`src/rtl/regfile_pkg.sv`:
```
// -----------------------------------------------------------------------------
// regfile_pkg
// Shared constants and types for the 16x32 register file writeback path.
//   DATA_W   : register data width
//   ADDR_W   : register address width
//   NUM_REGS : number of architectural registers (r0 reads as zero)
//   wb_src_e : identifies which writeback source owns the write port
// -----------------------------------------------------------------------------
package regfile_pkg;

    localparam int DATA_W   = 32;
    localparam int ADDR_W   = 4;
    localparam int NUM_REGS = 1 << ADDR_W;

    typedef enum logic {
        WB_SRC_ALU = 1'b0,
        WB_SRC_MEM = 1'b1
    } wb_src_e;

endpackage : regfile_pkg

```
`src/rtl/wb_rr_arbiter.sv`:
```
// -----------------------------------------------------------------------------
// wb_rr_arbiter
// Two-way round-robin arbiter for the register file write port. A lone
// requester is always granted; when both request, the source that did not win
// last time is granted.
//   clk          : clock
//   reset        : synchronous active-high reset (last grant returns to ALU)
//   alu_valid_i  : ALU writeback request
//   mem_valid_i  : load writeback request
//   alu_grant_o  : ALU request accepted this cycle (combinational)
//   mem_grant_o  : load request accepted this cycle (combinational)
// -----------------------------------------------------------------------------
module wb_rr_arbiter
    import regfile_pkg::*;
(
    input  logic clk,
    input  logic reset,
    input  logic alu_valid_i,
    input  logic mem_valid_i,
    output logic alu_grant_o,
    output logic mem_grant_o
);

    wb_src_e last_grant_q;
    wb_src_e last_grant_d;

    // Grants depend only on the valids and the last winner, never on issue
    // state, so the execute/memory stages see no combinational path from issue.
    assign alu_grant_o = alu_valid_i & (~mem_valid_i | (last_grant_q == WB_SRC_MEM));
    assign mem_grant_o = mem_valid_i & (~alu_valid_i | (last_grant_q == WB_SRC_ALU));

    // NOTE: every variable written in always_comb gets a default first, so no
    // path leaves it unassigned and no latch is inferred.
    always_comb begin
        last_grant_d = last_grant_q;
        if (alu_grant_o) begin
            last_grant_d = WB_SRC_ALU;
        end else if (mem_grant_o) begin
            last_grant_d = WB_SRC_MEM;
        end
    end

    // NOTE: sequential state uses non-blocking assignments only, so every flop
    // samples its next-state value from before the edge.
    always_ff @(posedge clk) begin
        if (reset) begin
            last_grant_q <= WB_SRC_ALU;
        end else begin
            last_grant_q <= last_grant_d;
        end
    end

endmodule : wb_rr_arbiter

```
`src/rtl/regfile_wb_scheduler.sv`:
```
// -----------------------------------------------------------------------------
// regfile_wb_scheduler
// Shares the register file write port between ALU and load writebacks and
// keeps a busy scoreboard of in-flight destinations so issue stalls on RAW/WAW.
//   clk, reset                       : clock, synchronous active-high reset
//   alu_valid/addr/data, alu_ready   : ALU writeback request / accept
//   mem_valid/addr/data, mem_ready   : load writeback request / accept
//   issue_valid/has_dest/dest/src_a/src_b : instruction at issue
//   issue_stall                      : hazard, instruction must not issue
//   rf_write_en/addr/data            : registered register file write port
//   idle                             : nothing busy and no write in flight
// -----------------------------------------------------------------------------
module regfile_wb_scheduler
    import regfile_pkg::*;
(
    input  logic              clk,
    input  logic              reset,
    input  logic              alu_valid,
    output logic              alu_ready,
    input  logic [ADDR_W-1:0] alu_addr,
    input  logic [DATA_W-1:0] alu_data,
    input  logic              mem_valid,
    output logic              mem_ready,
    input  logic [ADDR_W-1:0] mem_addr,
    input  logic [DATA_W-1:0] mem_data,
    input  logic              issue_valid,
    input  logic              issue_has_dest,
    input  logic [ADDR_W-1:0] issue_dest,
    input  logic [ADDR_W-1:0] issue_src_a,
    input  logic [ADDR_W-1:0] issue_src_b,
    output logic              issue_stall,
    output logic              rf_write_en,
    output logic [ADDR_W-1:0] rf_write_addr,
    output logic [DATA_W-1:0] rf_write_data,
    output logic              idle
);

    logic [NUM_REGS-1:0] busy_q, busy_d;
    logic                rf_write_en_q, rf_write_en_d;
    logic [ADDR_W-1:0]   rf_write_addr_q, rf_write_addr_d;
    logic [DATA_W-1:0]   rf_write_data_q, rf_write_data_d;
    logic [ADDR_W-1:0]   wb_addr;
    logic [DATA_W-1:0]   wb_data;
    logic                wb_accept;
    logic                issue_fire;

    wb_rr_arbiter u_arb (
        .clk         (clk),
        .reset       (reset),
        .alu_valid_i (alu_valid),
        .mem_valid_i (mem_valid),
        .alu_grant_o (alu_ready),
        .mem_grant_o (mem_ready)
    );

    // At most one ready is high, so the load path selects itself when granted.
    always_comb begin
        wb_accept       = alu_ready | mem_ready;
        wb_addr         = mem_ready ? mem_addr : alu_addr;
        wb_data         = mem_ready ? mem_data : alu_data;
        rf_write_en_d   = wb_accept & (wb_addr != '0);
        rf_write_addr_d = rf_write_addr_q;
        rf_write_data_d = rf_write_data_q;
        if (rf_write_en_d) begin
            rf_write_addr_d = wb_addr;
            rf_write_data_d = wb_data;
        end
    end

    assign issue_stall = issue_valid & (busy_q[issue_src_a] | busy_q[issue_src_b] |
                                        (issue_has_dest & busy_q[issue_dest]));
    assign issue_fire  = issue_valid & ~issue_stall & issue_has_dest & (issue_dest != '0);

    // The clear happens on the same edge the register file commits; applying the
    // set afterwards lets a new issue to that register win over the clear.
    always_comb begin
        busy_d = busy_q;
        if (rf_write_en_q) begin
            busy_d[rf_write_addr_q] = 1'b0;
        end
        if (issue_fire) begin
            busy_d[issue_dest] = 1'b1;
        end
        busy_d[0] = 1'b0;
    end

    always_ff @(posedge clk) begin
        if (reset) begin
            busy_q          <= '0;
            rf_write_en_q   <= 1'b0;
            rf_write_addr_q <= '0;
            rf_write_data_q <= '0;
        end else begin
            busy_q          <= busy_d;
            rf_write_en_q   <= rf_write_en_d;
            rf_write_addr_q <= rf_write_addr_d;
            rf_write_data_q <= rf_write_data_d;
        end
    end

    assign rf_write_en   = rf_write_en_q;
    assign rf_write_addr = rf_write_addr_q;
    assign rf_write_data = rf_write_data_q;
    assign idle          = (busy_q == '0) & ~rf_write_en_q;

endmodule : regfile_wb_scheduler

```
`config.mk`:
```
export PLATFORM = asap7
export DESIGN_NAME = regfile_wb_scheduler
export DESIGN_NICKNAME = d
export VERILOG_FILES = /design/src/rtl/regfile_pkg.sv /design/src/rtl/wb_rr_arbiter.sv /design/src/rtl/regfile_wb_scheduler.sv
export SDC_FILE = /design/constraint.sdc
export NUM_CORES = 1
export LEC_CHECK = 0
export BUFFER_PORTS_ARGS = -buffer_cell BUFx3_ASAP7_75t_R
export CORE_UTILIZATION = 47
export CORNER = BC
export DETAILED_ROUTE_END_ITERATION = 6
export PLACE_DENSITY = 0.76
export SYNTH_ARGS = -nofsm -noshare
export SYNTH_HDL_FRONTEND = slang
export SYNTH_SLANG_ARGS = --single-unit
```
`constraint.sdc`:
```
# times in ps, capacitances in fF
create_clock -name clk -period 230 [get_ports clk]
set_input_delay 0 -clock clk [delete_from_list [all_inputs] [get_ports clk]]
set_output_delay 0 -clock clk [all_outputs]
set_load 5 [all_outputs]
```
**Yosys cells after proc, flatten, opt, wreduce, memory -nomap -nowiden**

Cells that the tools add are included.
W data, S select, Z words.

- Register bits after elaboration: 54
- Input port bits: 90
- Output and inout port bits: 41
- Logic and storage cells: 54

- $lt $le $gt $ge: 6
- Muxes and demuxes: 14
- Bitwise logic cells: 22
- Reductions and logical operators: 6

Operator list:

| operator | number |
|---|---|
| $mux W16 | 2 |
| $mux W32 | 1 |
| $lt A4 B5 Y1 const B | 4 |
| $and A16 B16 Y16 | 1 |
| $logic_not A16 Y1 | 1 |
| $not A16 Y16 | 1 |
| $or A16 B16 Y16 | 1 |
| $bmux W1 S4 | 3 |
| $and A1 B1 Y1 | 9 |
| $demux W1 S4 | 2 |
| $ge A4 B1 Y1 const B | 2 |
| $reduce_bool A4 Y1 | 2 |
| $mux W1 | 5 |
| $not A1 Y1 | 5 |
| $or A1 B1 Y1 | 5 |
| $mux W4 | 1 |
| $logic_and A1 B1 Y1 | 2 |
| $reduce_or A2 Y1 | 1 |

**Depth between registers and ports, before layout**

Gate-level depths: netlist of run 1.

- Word-level depth: 10
- Gate-level depth with buffers: 9
- Depth with buffers taken out: 7

**Hierarchy**

A second synthesis of run 1 with hierarchy kept.

- Cell total of the unflattened synthesis: 422
- Area total of the unflattened synthesis: 48.376 um^2

By module, submodules not included:

| module | instances | cells an instance | area an instance (um^2) | seq. area each (um^2) |
|---|---|---|---|---|
| regfile_wb_scheduler | 1 | 415 | 47.545 | 15.163 |
| wb_rr_arbiter | 1 | 7 | 0.831 | 0.292 |

**Least setup slack after synthesis of run 1**

Ideal clock, no wire load.

- Path kind: register to register
- Start: register busy_q[7]
- End: register busy_q[12]
- Arrival: 212.9 ps
- Slack: 1.8 ps
- Cell stages (with the launch flop): 8
- Path buffers: 0
- Period minus slack after synthesis: 228.2 ps
- Cell sequence: DFFHQNx1 -> NAND2x1 -> OA211x2 -> OR3x1 -> OA211x2 -> AOI211x1 -> AND5x1 -> AO32x2

- Longest elaborated chain between the ends: 10
- Elaborated cells on any way between the ends: 15
- Classes of those cells: 7 x mux; 8 x bitwise

RTL lines:

| item | line | source |
|---|---|---|
| from (decl) | regfile_wb_scheduler.sv:38 | `logic [NUM_REGS-1:0] busy_q, busy_d;` |
| from (signal assigned) | regfile_wb_scheduler.sv:94 | `busy_q <= busy_d;` |
| $bmux W1 S4, on equally long branches | regfile_wb_scheduler.sv:70, regfile_wb_scheduler.sv:71 |  |
| $mux W1, on equally long branches | regfile_wb_scheduler.sv:70, regfile_wb_scheduler.sv:71 |  |
| $or A1 B1 Y1 / $and A1 B1 Y1 (equally long branches) | regfile_wb_scheduler.sv:70, regfile_wb_scheduler.sv:71 |  |
| $or A1 B1 Y1 (*) | regfile_wb_scheduler.sv:70 | `assign issue_stall = issue_valid & (busy_q[issue_src_a] \| busy_q[issue_src_b] \|` |
| $and A1 B1 Y1 (*) | regfile_wb_scheduler.sv:70 |  |
| $not A1 Y1 (*) | regfile_wb_scheduler.sv:72 | `assign issue_fire = issue_valid & ~issue_stall & issue_has_dest & (issue_dest != '0);` |
| $and A1 B1 Y1 (*) (3 in a row) | regfile_wb_scheduler.sv:72 |  |
| $mux W16 (*) | regfile_wb_scheduler.sv:81 | `if (issue_fire) begin` |

Mark *: on every way between the ends. The rest lies on a longest branch, timed or not. The select of a mux whose other input is x is not followed.
A chain may end at the register's enable or synchronous reset.

**Worst setup path after layout of run 1**

- Start: register busy_q[7]
- End: output issue_stall

- Longest elaborated chain between the ends: 5
- Elaborated cells on any way between the ends: 10
- Classes of those cells: 6 x mux; 4 x bitwise

RTL lines:

| item | line | source |
|---|---|---|
| $bmux W1 S4, on equally long branches | regfile_wb_scheduler.sv:70, regfile_wb_scheduler.sv:71 |  |
| $mux W1, on equally long branches | regfile_wb_scheduler.sv:70, regfile_wb_scheduler.sv:71 |  |
| $or A1 B1 Y1 / $and A1 B1 Y1 (equally long branches) | regfile_wb_scheduler.sv:70, regfile_wb_scheduler.sv:71 |  |
| $or A1 B1 Y1 (*) | regfile_wb_scheduler.sv:70 |  |
| $and A1 B1 Y1 (*) | regfile_wb_scheduler.sv:70 |  |
| to (decl) | regfile_wb_scheduler.sv:31 | `output logic issue_stall,` |

Marked as above.

==> Flow_metrics.wiki, run 1 <==
{| class="wikitable"
! Metric !! Value
|-
| Average routed wire per standard cell || 1.776 um
|-
| Adder and majority gate portion of the synthesized area || 0%
|-
| Final worst slack || -6.529 ps
|-
| Number of I/O pins || ~130
|-
| Topmost layer with routed signal wires || M5
|-
| Crit Reg-Reg Startpoint || busy_q[13]
|-
| Iteration-0 DRC Markers || just under 80
|-
| Total placed cells including tap cells || ~610
|-
| Clock skew || a little over 5 ps
|-
| Wire length of the first global-routing pass || 2.128 mm
|-
| Via count || about 4800
|-
| Initial core utilization || between 40% and 50%
|-
| Router iterations before antenna repair || 4
|-
| Share of synthesized cell area in and, or, nand and nor gates || about 28%
|-
| Terminating pin of the worst hold path || busy_q[13]
|-
| I/O Buffers || 130
|-
| M3 Routed Length || between 600 and 700 um
|-
| Seq/Total Area, Yosys || 32.16%
|-
| Utilization of the core after routing || 71.40%
|-
| Share of the clock period used by the worst path after layout || 102.8%
|-
| End of the worst register-to-register path || busy_q[4]
|-
| Weighted congestion reported at the end of routability-driven placement || 0.5759
|-
| Area of all placed cells without fillers || roughly 72 um^2
|-
| Max H-tree Level || 2
|-
| Worst Path Arrival || ~240 ps
|-
| M2 routed wirelength after detailed routing || around 410 um
|-
| Via count of the first global-routing pass || 4741
|-
| Final Non-Filler Cells || approximately 750
|-
| Fraction of layout instances using a drive strength above 1 || between 50% and 60%
|-
| Placed instance area || ~60 um^2
|-
| Total leakage power || roughly 47 nW
|-
| Largest net degree at the start of global routing || 46
|-
| Clk buf depth || 2
|-
| Highest attainable clock frequency || about 4.2 GHz
|-
| Die area || between 100 and 150 um^2
|-
| Most instantiated flip-flop cell in the synthesis netlist || DFFHQNx1_ASAP7_75t_R
|-
| Wirelength, routed || 1.325 mm
|-
| Number of stages on the worst hold path || 4
|-
| Register bit count reported by yosys || between 50 and 60
|-
| Path category of the worst min-delay check || primary input to flip-flop
|-
| Library cell with the largest summed area after synthesis || DFFHQNx1_ASAP7_75t_R
|-
| Row Count || 37
|-
| Final ANT Viol Nets || 0
|-
| Number of clock buffers inserted by TritonCTS || 5
|-
| Clock slew seen by the registers of the worst setup and hold paths || roughly 39 ps
|-
| Inserted Diodes || 0
|-
| Clock period minus worst slack || 236.5 ps
|-
| Data required time of the worst path || approximately 230 ps
|-
| Maximum fanout along the worst path || 3
|-
| Commonest cells in the synthesized netlist || 63 x INVx1_ASAP7_75t_R, 61 x NAND2x1_ASAP7_75t_R, 53 x DFFHQNx1_ASAP7_75t_R, 53 x OA211x2_ASAP7_75t_R, 42 x AND2x2_ASAP7_75t_R
|-
| Ordered cell list for the critical path || NAND2x1 > OA211x2 > OR3x1 > OA211x2 > AOI211x1 > BUFx3 > AOI21x1 > BUFx3
|-
| Final Setup Violations || 1
|-
| Longest individual stage delay on the worst path || just over 50 ps
|-
| Reg2reg path depth || 8
|-
| Cell family with the largest share of critical-path delay || compound AO/OA/AOI/OAI gates
|-
| Post-detailed-route DRC marker count || 0
|-
| Via/cell ratio || between 6 and 7
|-
| Max-slew headroom at the worst pin || between 70% and 80%
|-
| Mapped Cells || between 400 and 500
|-
| CP Class || flip-flop to output port
|-
| Max-slew violation count || 0
|-
| Grt ovf || 0
|-
| CTS sink count || 53
|-
| Launch instance of the worst min-delay path || issue_dest[3]
|-
| Clock tree from TritonCTS || built
|-
| Count of unique library cells instantiated by Yosys || 28
|-
| DIE WIDTH || 12.11 um
|-
| Unrepaired setup endpoints after global routing || true
|-
| Clock network latency to the later pin of the worst-skew pair || approximately 46 ps
|-
| Placeable core region || 100.3 um^2
|-
| Setup crit end kind || output port
|-
| Overall fraction of global-route tracks in use || between 10% and 20%
|-
| # nets final || around 760
|-
| Clock Root Buffer || BUFx2_ASAP7_75t_R
|-
| Async set or reset register ratio after synthesis || 0%
|-
| Die Height || 12.11 um
|-
| Post-synthesis xor/xnor area fraction || 0%
|-
| Cell types occupying the most area after synthesis || DFFHQNx1_ASAP7_75t_R 32%, OA211x2_ASAP7_75t_R 13%, NAND2x1_ASAP7_75t_R 11%
|-
| Setup crit start kind || flip-flop
|-
| Warnings from Yosys || 1
|-
| Area fraction of the dominant cell type after synthesis || 32.16%
|-
| Hold Violations, Final || 0
|-
| Slowest stage cell, crit path || DFFHQNx1_ASAP7_75t_R
|-
| Max rail drop VDD || 5.176 mV
|-
| Count of max-cap constraint violations || 0
|-
| Setup slack of the worst register-to-register path || approximately 3.0 ps
|-
| Avg Inst Size Synth || ~0.12 um^2
|-
| Depth of the critical timing path with buffers and inverters included || 8
|-
| M4 wire length || roughly 150 um
|-
| Compound-gate portion of the synthesized area || between 20% and 30%
|-
| Syn Nets || ~510
|-
| Result of the run || finished with violations
|-
| Most frequently used cell type in the post-synthesis netlist || INVx1_ASAP7_75t_R
|-
| Buffer and inverter count on the worst path || 2
|-
| Post-DP HPWL || roughly 900 um
|-
| Dominant combinational cell family by area after synthesis || compound AO/OA/AOI/OAI gates
|-
| Area Growth Syn to Fin || 49.09%
|-
| Netlist area before placement || between 40 and 50 um^2
|-
| Final TNS setup || -6.529 ps
|-
| Power per standard cell area || between 10000 and 15000 nW/um^2
|-
| Slew at the pin closest to its max-slew limit || roughly 71 ps
|-
| Violations in the final reports || setup timing
|}
[how the worst max path moves through the flow]
stage          slack [ps]     endpoint       from
2_1_floorplan           2   busy_q[12]  busy_q[7]
3_3_place_gp            8   busy_q[12]  busy_q[7]
3_5_place_dp            4   busy_q[12]  busy_q[7]
4_1_cts                -4  issue_stall  busy_q[7]
5_1_grt               -13  issue_stall  busy_q[7]
6_report               -7  issue_stall  busy_q[7]
[placed cells by master (no fill, tap or decap), drive strengths merged, types with 3 or more instances in the layout]
cell | Yosys | final
AND2 | 42 | 42
AND3 | 15 | 15
AND4 | 4 | 4
AND5 | 3 | 3
AO21 | 35 | 35
AO22 | 9 | 9
AO222 | 3 | 3
AO32 | 3 | 3
AOI21 | 10 | 10
BUF | 28 | 282
DFFHQN | 53 | 53
INV | 63 | 64
NAND2 | 61 | 61
NOR2 | 8 | 8
OA21 | 5 | 5
OA211 | 53 | 53
OAI21 | 5 | 5
OR3 | 8 | 8
OR4 | 5 | 5
[area by class of cell]
type | count | area, um^2
multi-input combinational | 273 | 27.80
fill | 481 | 28.69
inverter | 63 | 2.756
timing repair buffer | 275 | 22.31
tap | 74 | 2.158
sequential | 53 | 15.47
clock inverter | 1 | 0.1166
clock buffer | 7 | 1.035
[tightest hold or removal path, stage by stage]
cell and delay, ps:
BUFx2_ASAP7_75t_R 10, BUFx3_ASAP7_75t_R 16, AND5x2_ASAP7_75t_R 21, AO22x2_ASAP7_75t_R 15
[cells by family after synthesis]
logic type,Yosys count
simple gates,148
compound gates,125
buf+inv,91
flops,53
[registers in the layout (all words and copies together), names as in the netlist]
register            flops
u_arb.last_grant_q      1
rf_write_en             1
rf_write_data          32
busy_q                 15
rf_write_addr           4
[routing by layer]
metal	track usage, %	vias up
M1	-	1927
M2	20.32	2429
M3	24.33	325
M4	4.972	89
M5	3.801	0
M6	0	0
M7	0	-
[power breakdown]
part           internal, mW  total [mW]  switching, mW  leakage [nW]
Sequential            0.374       0.393         0.0189          8.60
Clock                 0.123       0.244          0.121          1.00
Combinational         0.199       0.363          0.165          37.8
[through the flow]
stage | hold WS, ps | power [mW] | setup WS (ps)
2_1_floorplan | 9.092 | 0.6048 | 1.812
3_5_place_dp | 14.76 | 0.7018 | 4.086
5_1_grt | 1.506 | 1.024 | -13.15
6_report | 2.534 | 1.000 | -6.529
4_1_cts | 2.390 | 0.9920 | -3.560
3_3_place_gp | 14.33 | 0.7001 | 8.303
[timing repair]
action                                 in CTS  in global routing
endpoints found under the hold margin      53                  0
hold buffers                              124                  0
setup endpoints to repair                   1                  9
pin swaps                                   8                  9
gates resized for setup                     1                  5
setup buffers                               5                  1
Note: power is estimated with default switching activity, not from simulation.
==> inputs of run 2 (changes only) <==
--- a/config.mk
+++ b/config.mk
@@ -8,6 +8,7 @@
 export BUFFER_PORTS_ARGS = -buffer_cell BUFx3_ASAP7_75t_R
 export CORE_UTILIZATION = 47
 export CORNER = BC
+export CTS_BUF_LIST = BUFx8_ASAP7_75t_R
 export DETAILED_ROUTE_END_ITERATION = 6
 export PLACE_DENSITY = 0.76
 export SYNTH_ARGS = -nofsm -noshare
==> run 2 against run 1 <==
The flow now finishes without violations. Die area did not move. Highest routed layer unchanged. Cell area fell by 8.6%. Global-route usage is 1.2 points lower. Register-to-register slack about the same. Critical path depth unchanged. Clock skew decreased by 1.8 ps. First-iteration DRC count is 15% higher. Sequential share of layout area grew 2.0 points. Flip-flop and latch count stayed put. Non-clock buffer count fell by 77. Via count down 8.4%.
==> Flow_metrics.wiki, run 2 (same netlist as run 1, synthesis figures left out) <==
{| class="wikitable"
! Metric !! Value
|-
| Result of the run || finished, final reports clean
|-
| Via/cell ratio || 6.534
|-
| Max-slew violation count || 0
|-
| Router iterations before antenna repair || 4
|-
| Max rail drop VDD || about 4.2 mV
|-
| Fin Hold WS || between 1.5 and 2 ps
|-
| Most used cells in the layout excluding fill and tap cells || 150 x BUFx3_ASAP7_75t_R, 63 x INVx1_ASAP7_75t_R, 61 x NAND2x1_ASAP7_75t_R
|-
| Via count of the first global-routing pass || ~4300
|-
| Power per standard cell area || between 10000 and 15000 nW/um^2
|-
| Area Growth Syn to Fin || 36.26%
|-
| Post-DP HPWL || approximately 900 um
|-
| Clock skew || around 3.4 ps
|-
| Clock period minus worst slack || between 200 and 250 ps
|-
| Relative contribution of the clock network to total power || about 25%
|-
| Maximum fanout along the worst path || 4
|-
| Iteration-0 DRC Markers || 91
|-
| Share of the clock period used by the worst path after layout || about 98%
|-
| Sequential fraction of design power || a little over two fifths
|-
| Clock slew seen by the registers of the worst setup and hold paths || 17 ps
|-
| Highest attainable clock frequency || 4.416 GHz
|-
| Unrepaired setup endpoints after global routing || true
|-
| Net switching power figure || around 300 uW
|-
| Utilization of the core after routing || between 60 and 70%
|-
| Post-detailed-route DRC marker count || 0
|-
| Placeable core region || 100.3 um^2
|-
| Total leakage power || between 40 and 50 nW
|-
| Placed instance area || between 60 and 70 um^2
|-
| CTS sink count || between 50 and 60
|-
| Die Height || 12.11 um
|-
| Clock Root Buffer || BUFx8_ASAP7_75t_R
|-
| Via count || roughly 4400
|-
| Power share of the combinational group || between 30 and 40%
|-
| Wirelength, routed || ~1.2 mm
|-
| Final-layout fill cell count || around 550
|-
| Setup crit end kind || flip-flop
|-
| Inserted Diodes || 0
|-
| Max H-tree Level || 2
|-
| I/O Buffers || 130
|-
| Slew at the pin closest to its max-slew limit || 88.68 ps
|-
| Final ANT Viol Nets || 0
|-
| Average routed wire per standard cell || 1.750 um
|-
| DIE WIDTH || about 12 um
|-
| Fraction of layout instances using a drive strength above 1 || approximately 54%
|-
| Clock tree from TritonCTS || built
|-
| Number of clock buffers inserted by TritonCTS || 5
|-
| Leading cell type in the layout, fill and taps excluded || BUFx3_ASAP7_75t_R
|-
| Overall fraction of global-route tracks in use || just under 10%
|-
| Setup crit start kind || flip-flop
|-
| Grt ovf || 0
|-
| Switching fraction of total power || 31.10%
|-
| Max-slew headroom at the worst pin || about 72%
|-
| Initial core utilization || 47.89%
|-
| Row Count || 37
|-
| Power Internal || around 650 uW
|-
| CP Class || flip-flop to flip-flop
|-
| Number of I/O pins || 131
|-
| Total placed cells including tap cells || about 610
|-
| Clock network latency to the later pin of the worst-skew pair || roughly 39 ps
|-
| Final Setup Violations || 0
|-
| Flip-flop count of the largest register, all copies and words added || 32
|-
| Final TNS setup || 0 ps
|-
| Area of all placed cells without fillers || ~65 um^2
|-
| Path category of the worst min-delay check || primary input to flip-flop
|-
| Wire length of the first global-routing pass || 1.910 mm
|-
| # nets final || about 700
|-
| Clk buf depth || 2
|-
| Data required time of the worst path || roughly 260 ps
|-
| Die area || around 150 um^2
|-
| Weighted congestion reported at the end of routability-driven placement || 0.5759
|-
| Final Non-Filler Cells || 669
|-
| Worst Path Arrival || about 260 ps
|-
| Hold Violations, Final || 0
|-
| Count of max-cap constraint violations || 0
|-
| Largest net degree at the start of global routing || 46
|}
[run 2: final timing paths]
path,startpoint,slack [ps],cells past startpoint,endpoint
max reg2reg,busy_q[7],4,8,busy_q[14]
min reg2reg,busy_q[1],49,2,busy_q[1]
min,mem_valid,2,5,u_arb.last_grant_q
max,busy_q[7],4,8,busy_q[14]
[run 2: cell type report]
type | instances | area (um^2) | share of cell area (%)
Multi-Input combinational cell | 273 | 27.26 | 41.64
Timing Repair Buffer | 198 | 16.69 | 25.50
Sequential cell | 53 | 15.47 | 23.63
Inverter | 63 | 2.756 | 4.208
Tap cell | 74 | 2.158 | 3.295
Clock buffer | 5 | 0.8748 | 1.336
Clock inverter | 3 | 0.2624 | 0.4008
[run 2: through the flow]
stage          worst slack, ps  total power, mW
2_1_floorplan            1.812           0.6048
3_3_place_gp             8.303           0.7001
3_5_place_dp             4.086           0.7018
4_1_cts                  4.575           0.9462
5_1_grt                -0.1440           0.9695
6_report                 3.549           0.9459
[run 2: power groups by stage]
stage / registers [mW] / clock network (mW) / logic (mW)
finish: 0.394 / 0.232 / 0.320
global route: 0.395 / 0.242 / 0.332
CTS: 0.394 / 0.234 / 0.318
detailed placement: 0.405 / 0 / 0.297
global placement: 0.405 / 0 / 0.295
floorplan: 0.403 / 0 / 0.202
[run 2: what timing repair did]
action	in CTS	in global routing
hold endpoints to repair	52	0
pin swaps	1	3
setup buffers	5	1
hold buffers	47	0
gates resized for setup	0	1
setup endpoints to repair	1	5
[run 2: critical path, stage by stage (launching register included)]
cell	delay [ps]
DFFHQNx1_ASAP7_75t_R	47
NAND2x1_ASAP7_75t_R	8
OA211x2_ASAP7_75t_R	26
OR3x1_ASAP7_75t_R	20
OA211x2_ASAP7_75t_R	25
AOI211x1_ASAP7_75t_R	16
BUFx3_ASAP7_75t_R	18
AND5x1_ASAP7_75t_R	35
AO32x2_ASAP7_75t_R	23
[run 2: metal layers]
metal	wire length, um	global-route usage, %	share of wire (%)	up-vias
M7	0	0	0	-
M6	0	0	0	0
M5	61	3.549	5.2	0
M4	154	4.918	13	77
M3	569	20.32	49	309
M2	385	19.38	33	2212
M1	-	-	-	1773
==> inputs of run 3 (changes only) <==
--- a/config.mk
+++ b/config.mk
@@ -10,7 +10,8 @@
 export CORNER = BC
 export CTS_BUF_LIST = BUFx8_ASAP7_75t_R
 export DETAILED_ROUTE_END_ITERATION = 6
-export PLACE_DENSITY = 0.76
+export PLACE_DENSITY = 0.73
+export SKIP_LAST_GASP = 1
 export SYNTH_ARGS = -nofsm -noshare
 export SYNTH_HDL_FRONTEND = slang
 export SYNTH_SLANG_ARGS = --single-unit
==> constraint.sdc (replaced) <==
# times in ps, capacitances in fF
create_clock -name clk -period 210 [get_ports clk]
set_input_delay 0 -clock clk [delete_from_list [all_inputs] [get_ports clk]]
set_output_delay 0 -clock clk [all_outputs]
set_load 5 [all_outputs]
==> run 3 against run 2 <==
The run now ends with setup timing unresolved. First-iteration DRC count down 18%. Non-clock buffer count rose by 10. Flip-flop and latch count unchanged. Largest power group unchanged.
==> Flow_metrics.wiki, run 3 (same netlist as run 1, synthesis figures left out) <==
{| class="wikitable"
! Metric !! Value
|-
| Result of the run || finished with violations
|-
| Violations in the final reports || setup timing
|-
| Buffer and inverter count on the worst path || 3
|-
| Multi-input gate area in the final layout || around 27 um^2
|-
| CTS sink count || 53
|-
| Clock Root Buffer || BUFx8_ASAP7_75t_R
|-
| Post-DP HPWL || 919 um
|-
| Placeable core region || around 100 um^2
|-
| Most used cells in the layout excluding fill and tap cells || 159 x BUFx3_ASAP7_75t_R, 64 x INVx1_ASAP7_75t_R, 61 x NAND2x1_ASAP7_75t_R
|-
| Maximum fanout along the worst path || 3
|-
| Final Setup Violations || 12
|-
| Total leakage power || ~45 nW
|-
| CP Class || flip-flop to output port
|-
| Setup crit end || issue_stall
|-
| Inserted Diodes || 0
|-
| Number of I/O pins || 131
|-
| Highest attainable clock frequency || approximately 4.4 GHz
|-
| Leading cell type in the layout, fill and taps excluded || BUFx3_ASAP7_75t_R
|-
| Flip-flop count of the largest register, all copies and words added || 32
|-
| Crit Reg-Reg Startpoint || busy_q[13]
|-
| End of the worst register-to-register path || busy_q[14]
|-
| Post-detailed-route DRC marker count || 0
|-
| Die Height || between 10 and 15 um
|-
| Max-slew violation count || 0
|-
| Clock period minus worst slack || roughly 230 ps
|-
| Unrepaired setup endpoints after global routing || true
|-
| Initial core utilization || 47.89%
|-
| Data required time of the worst path || ~210 ps
|-
| Via/cell ratio || about 6.4
|-
| Clock tree from TritonCTS || built
|-
| Area Growth Syn to Fin || 38.35%
|-
| Max H-tree Level || 2
|-
| Final Non-Filler Cells || 679
|-
| Clock network latency to the later pin of the worst-skew pair || 38 ps
|-
| Post-Place Worst Slack || -9.916 ps
|-
| Largest net degree at the start of global routing || 38
|-
| Power per standard cell area || approximately 15000 nW/um^2
|-
| Cell family with the largest share of critical-path delay || compound AO/OA/AOI/OAI gates
|-
| DIE WIDTH || 12.11 um
|-
| Overall power of the completed layout || slightly above 1 mW
|-
| Critical path startpoint || busy_q[13]
|-
| Setup crit start kind || flip-flop
|-
| Setup crit end kind || output port
|-
| Clk buf depth || 2
|-
| Register area || around 16 um^2
|-
| Placed instance area || 61.78 um^2
|-
| M4 wire length || roughly 140 um
|-
| Slowest stage cell, crit path || DFFHQNx2_ASAP7_75t_R
|-
| Hold Violations, Final || 0
|-
| Final-layout fill cell count || around 540
|-
| Reg2reg path depth || 8
|-
| Area of all placed cells without fillers || 66.48 um^2
|-
| Clock slew seen by the registers of the worst setup and hold paths || 14 ps
|-
| Grt ovf || 0
|-
| Slew at the pin closest to its max-slew limit || ~70 ps
|-
| Die area || 146.7 um^2
|-
| Final worst slack || -17.52 ps
|-
| Final ANT Viol Nets || 0
|-
| Overall fraction of global-route tracks in use || under 10%
|-
| Total placed cells including tap cells || roughly 620
|-
| Router iterations before antenna repair || 4
|-
| Max rail drop VDD || ~4.8 mV
|-
| Row Count || 37
|-
| Via count of the first global-routing pass || 4386
|-
| M3 Routed Length || between 500 and 600 um
|-
| Max-slew headroom at the worst pin || 77.85%
|-
| Weighted congestion reported at the end of routability-driven placement || ~0.57
|-
| M2 routed wirelength after detailed routing || 395 um
|-
| Cell with the most instances on the worst path || BUFx3_ASAP7_75t_R
|-
| Count of max-cap constraint violations || 0
|-
| Via count || about 4300
|-
| Final TNS setup || -66.16 ps
|-
| Worst Path Arrival || 228 ps
|-
| I/O Buffers || 130
|-
| Wirelength, routed || 1.162 mm
|-
| Average routed wire per standard cell || 1.711 um
|-
| Clock skew || 1.924 ps
|-
| Iteration-0 DRC Markers || 75
|-
| Ordered cell list for the critical path || BUFx3 > NAND2x1 > OA211x2 > OA33x2 > AND3x1 > BUFx3 > NAND2x1 > AOI21x1 > BUFx3
|-
| Longest individual stage delay on the worst path || 46 ps
|-
| Path category of the worst min-delay check || primary input to flip-flop
|-
| Setup slack of the worst register-to-register path || -9 ps
|-
| Wire length of the first global-routing pass || about 1.9 mm
|-
| Share of the clock period used by the worst path after layout || 108.3%
|-
| # nets final || just under 700
|-
| Depth of the critical timing path with buffers and inverters included || 9
|-
| Number of clock buffers inserted by TritonCTS || 5
|-
| Fraction of layout instances using a drive strength above 1 || between 50% and 60%
|}
[run 3: cell types whose count changed in the layout (fill, tap and decap cells not counted), sizes merged]
cell and delta:
BUF +10
[run 3: what timing repair did]
action | in CTS | in global routing
hold buffers | 46 | 0
pin swaps | 9 | 4
endpoints found under the setup margin | 8 | 16
hold endpoints to repair | 50 | 0
resized for setup | 1 | 2
setup buffers | 1 | 2
[run 3: layer usage]
metal	global-route usage, %	share of wire, %	vias to the layer above
M2	19.17	34	2180
M5	3.549	5.8	0
M7	0	0	-
M4	5.161	12	88
M1	-	-	1793
M6	0	0	0
M3	20.11	49	288
[run 3: how the worst min path moves through the flow]
stage / from / endpoint / cells past startpoint
3_3_place_gp: reset / u_arb.last_grant_q / 2
4_1_cts: issue_dest[2] / busy_q[6] / 3
2_1_floorplan: alu_valid / u_arb.last_grant_q / 2
5_1_grt: issue_dest[2] / busy_q[6] / 3
6_report: issue_dest[2] / busy_q[6] / 3
3_5_place_dp: reset / u_arb.last_grant_q / 2
[run 3: worst register-to-register path, stage delays in order, from the launching register on]
cell	delay, ps
DFFHQNx2_ASAP7_75t_R	46
BUFx3_ASAP7_75t_R	17
NAND2x1_ASAP7_75t_R	6
OA211x2_ASAP7_75t_R	26
OA33x2_ASAP7_75t_R	29
AND3x1_ASAP7_75t_R	15
NOR2x1_ASAP7_75t_R	14
AND5x1_ASAP7_75t_R	36
AO32x2_ASAP7_75t_R	23
[run 3: final cells by class]
| cell class | instances | area share, % |
|---|---|---|
| inverters | 63 | 4.167 |
| clock buffers | 5 | 1.316 |
| repair buffers | 208 | 26.62 |
| well taps | 74 | 3.246 |
| flip-flops and latches | 53 | 23.36 |
| multi-input cells | 273 | 41.03 |
| clock inverters | 3 | 0.2632 |
[run 3: through the flow]
| step | utilization, % | hold slack, ps |
|---|---|---|
| final | 66.26 | 1.604 |
| after global routing | 66.26 | 1.943 |
| after global placement | 61.57 | 14.29 |
| after floorplan | - | 9.092 |
| after detailed placement | 61.57 | 14.28 |
| after CTS | 66.06 | 0.4579 |
[run 3: report_power, final]
| group | leakage (nW) | switching (mW) | internal [mW] |
|---|---|---|---|
| Combinational | 35.5 | 0.166 | 0.188 |
| Clock | 0.859 | 0.127 | 0.114 |
| Sequential | 8.78 | 0.0199 | 0.411 |
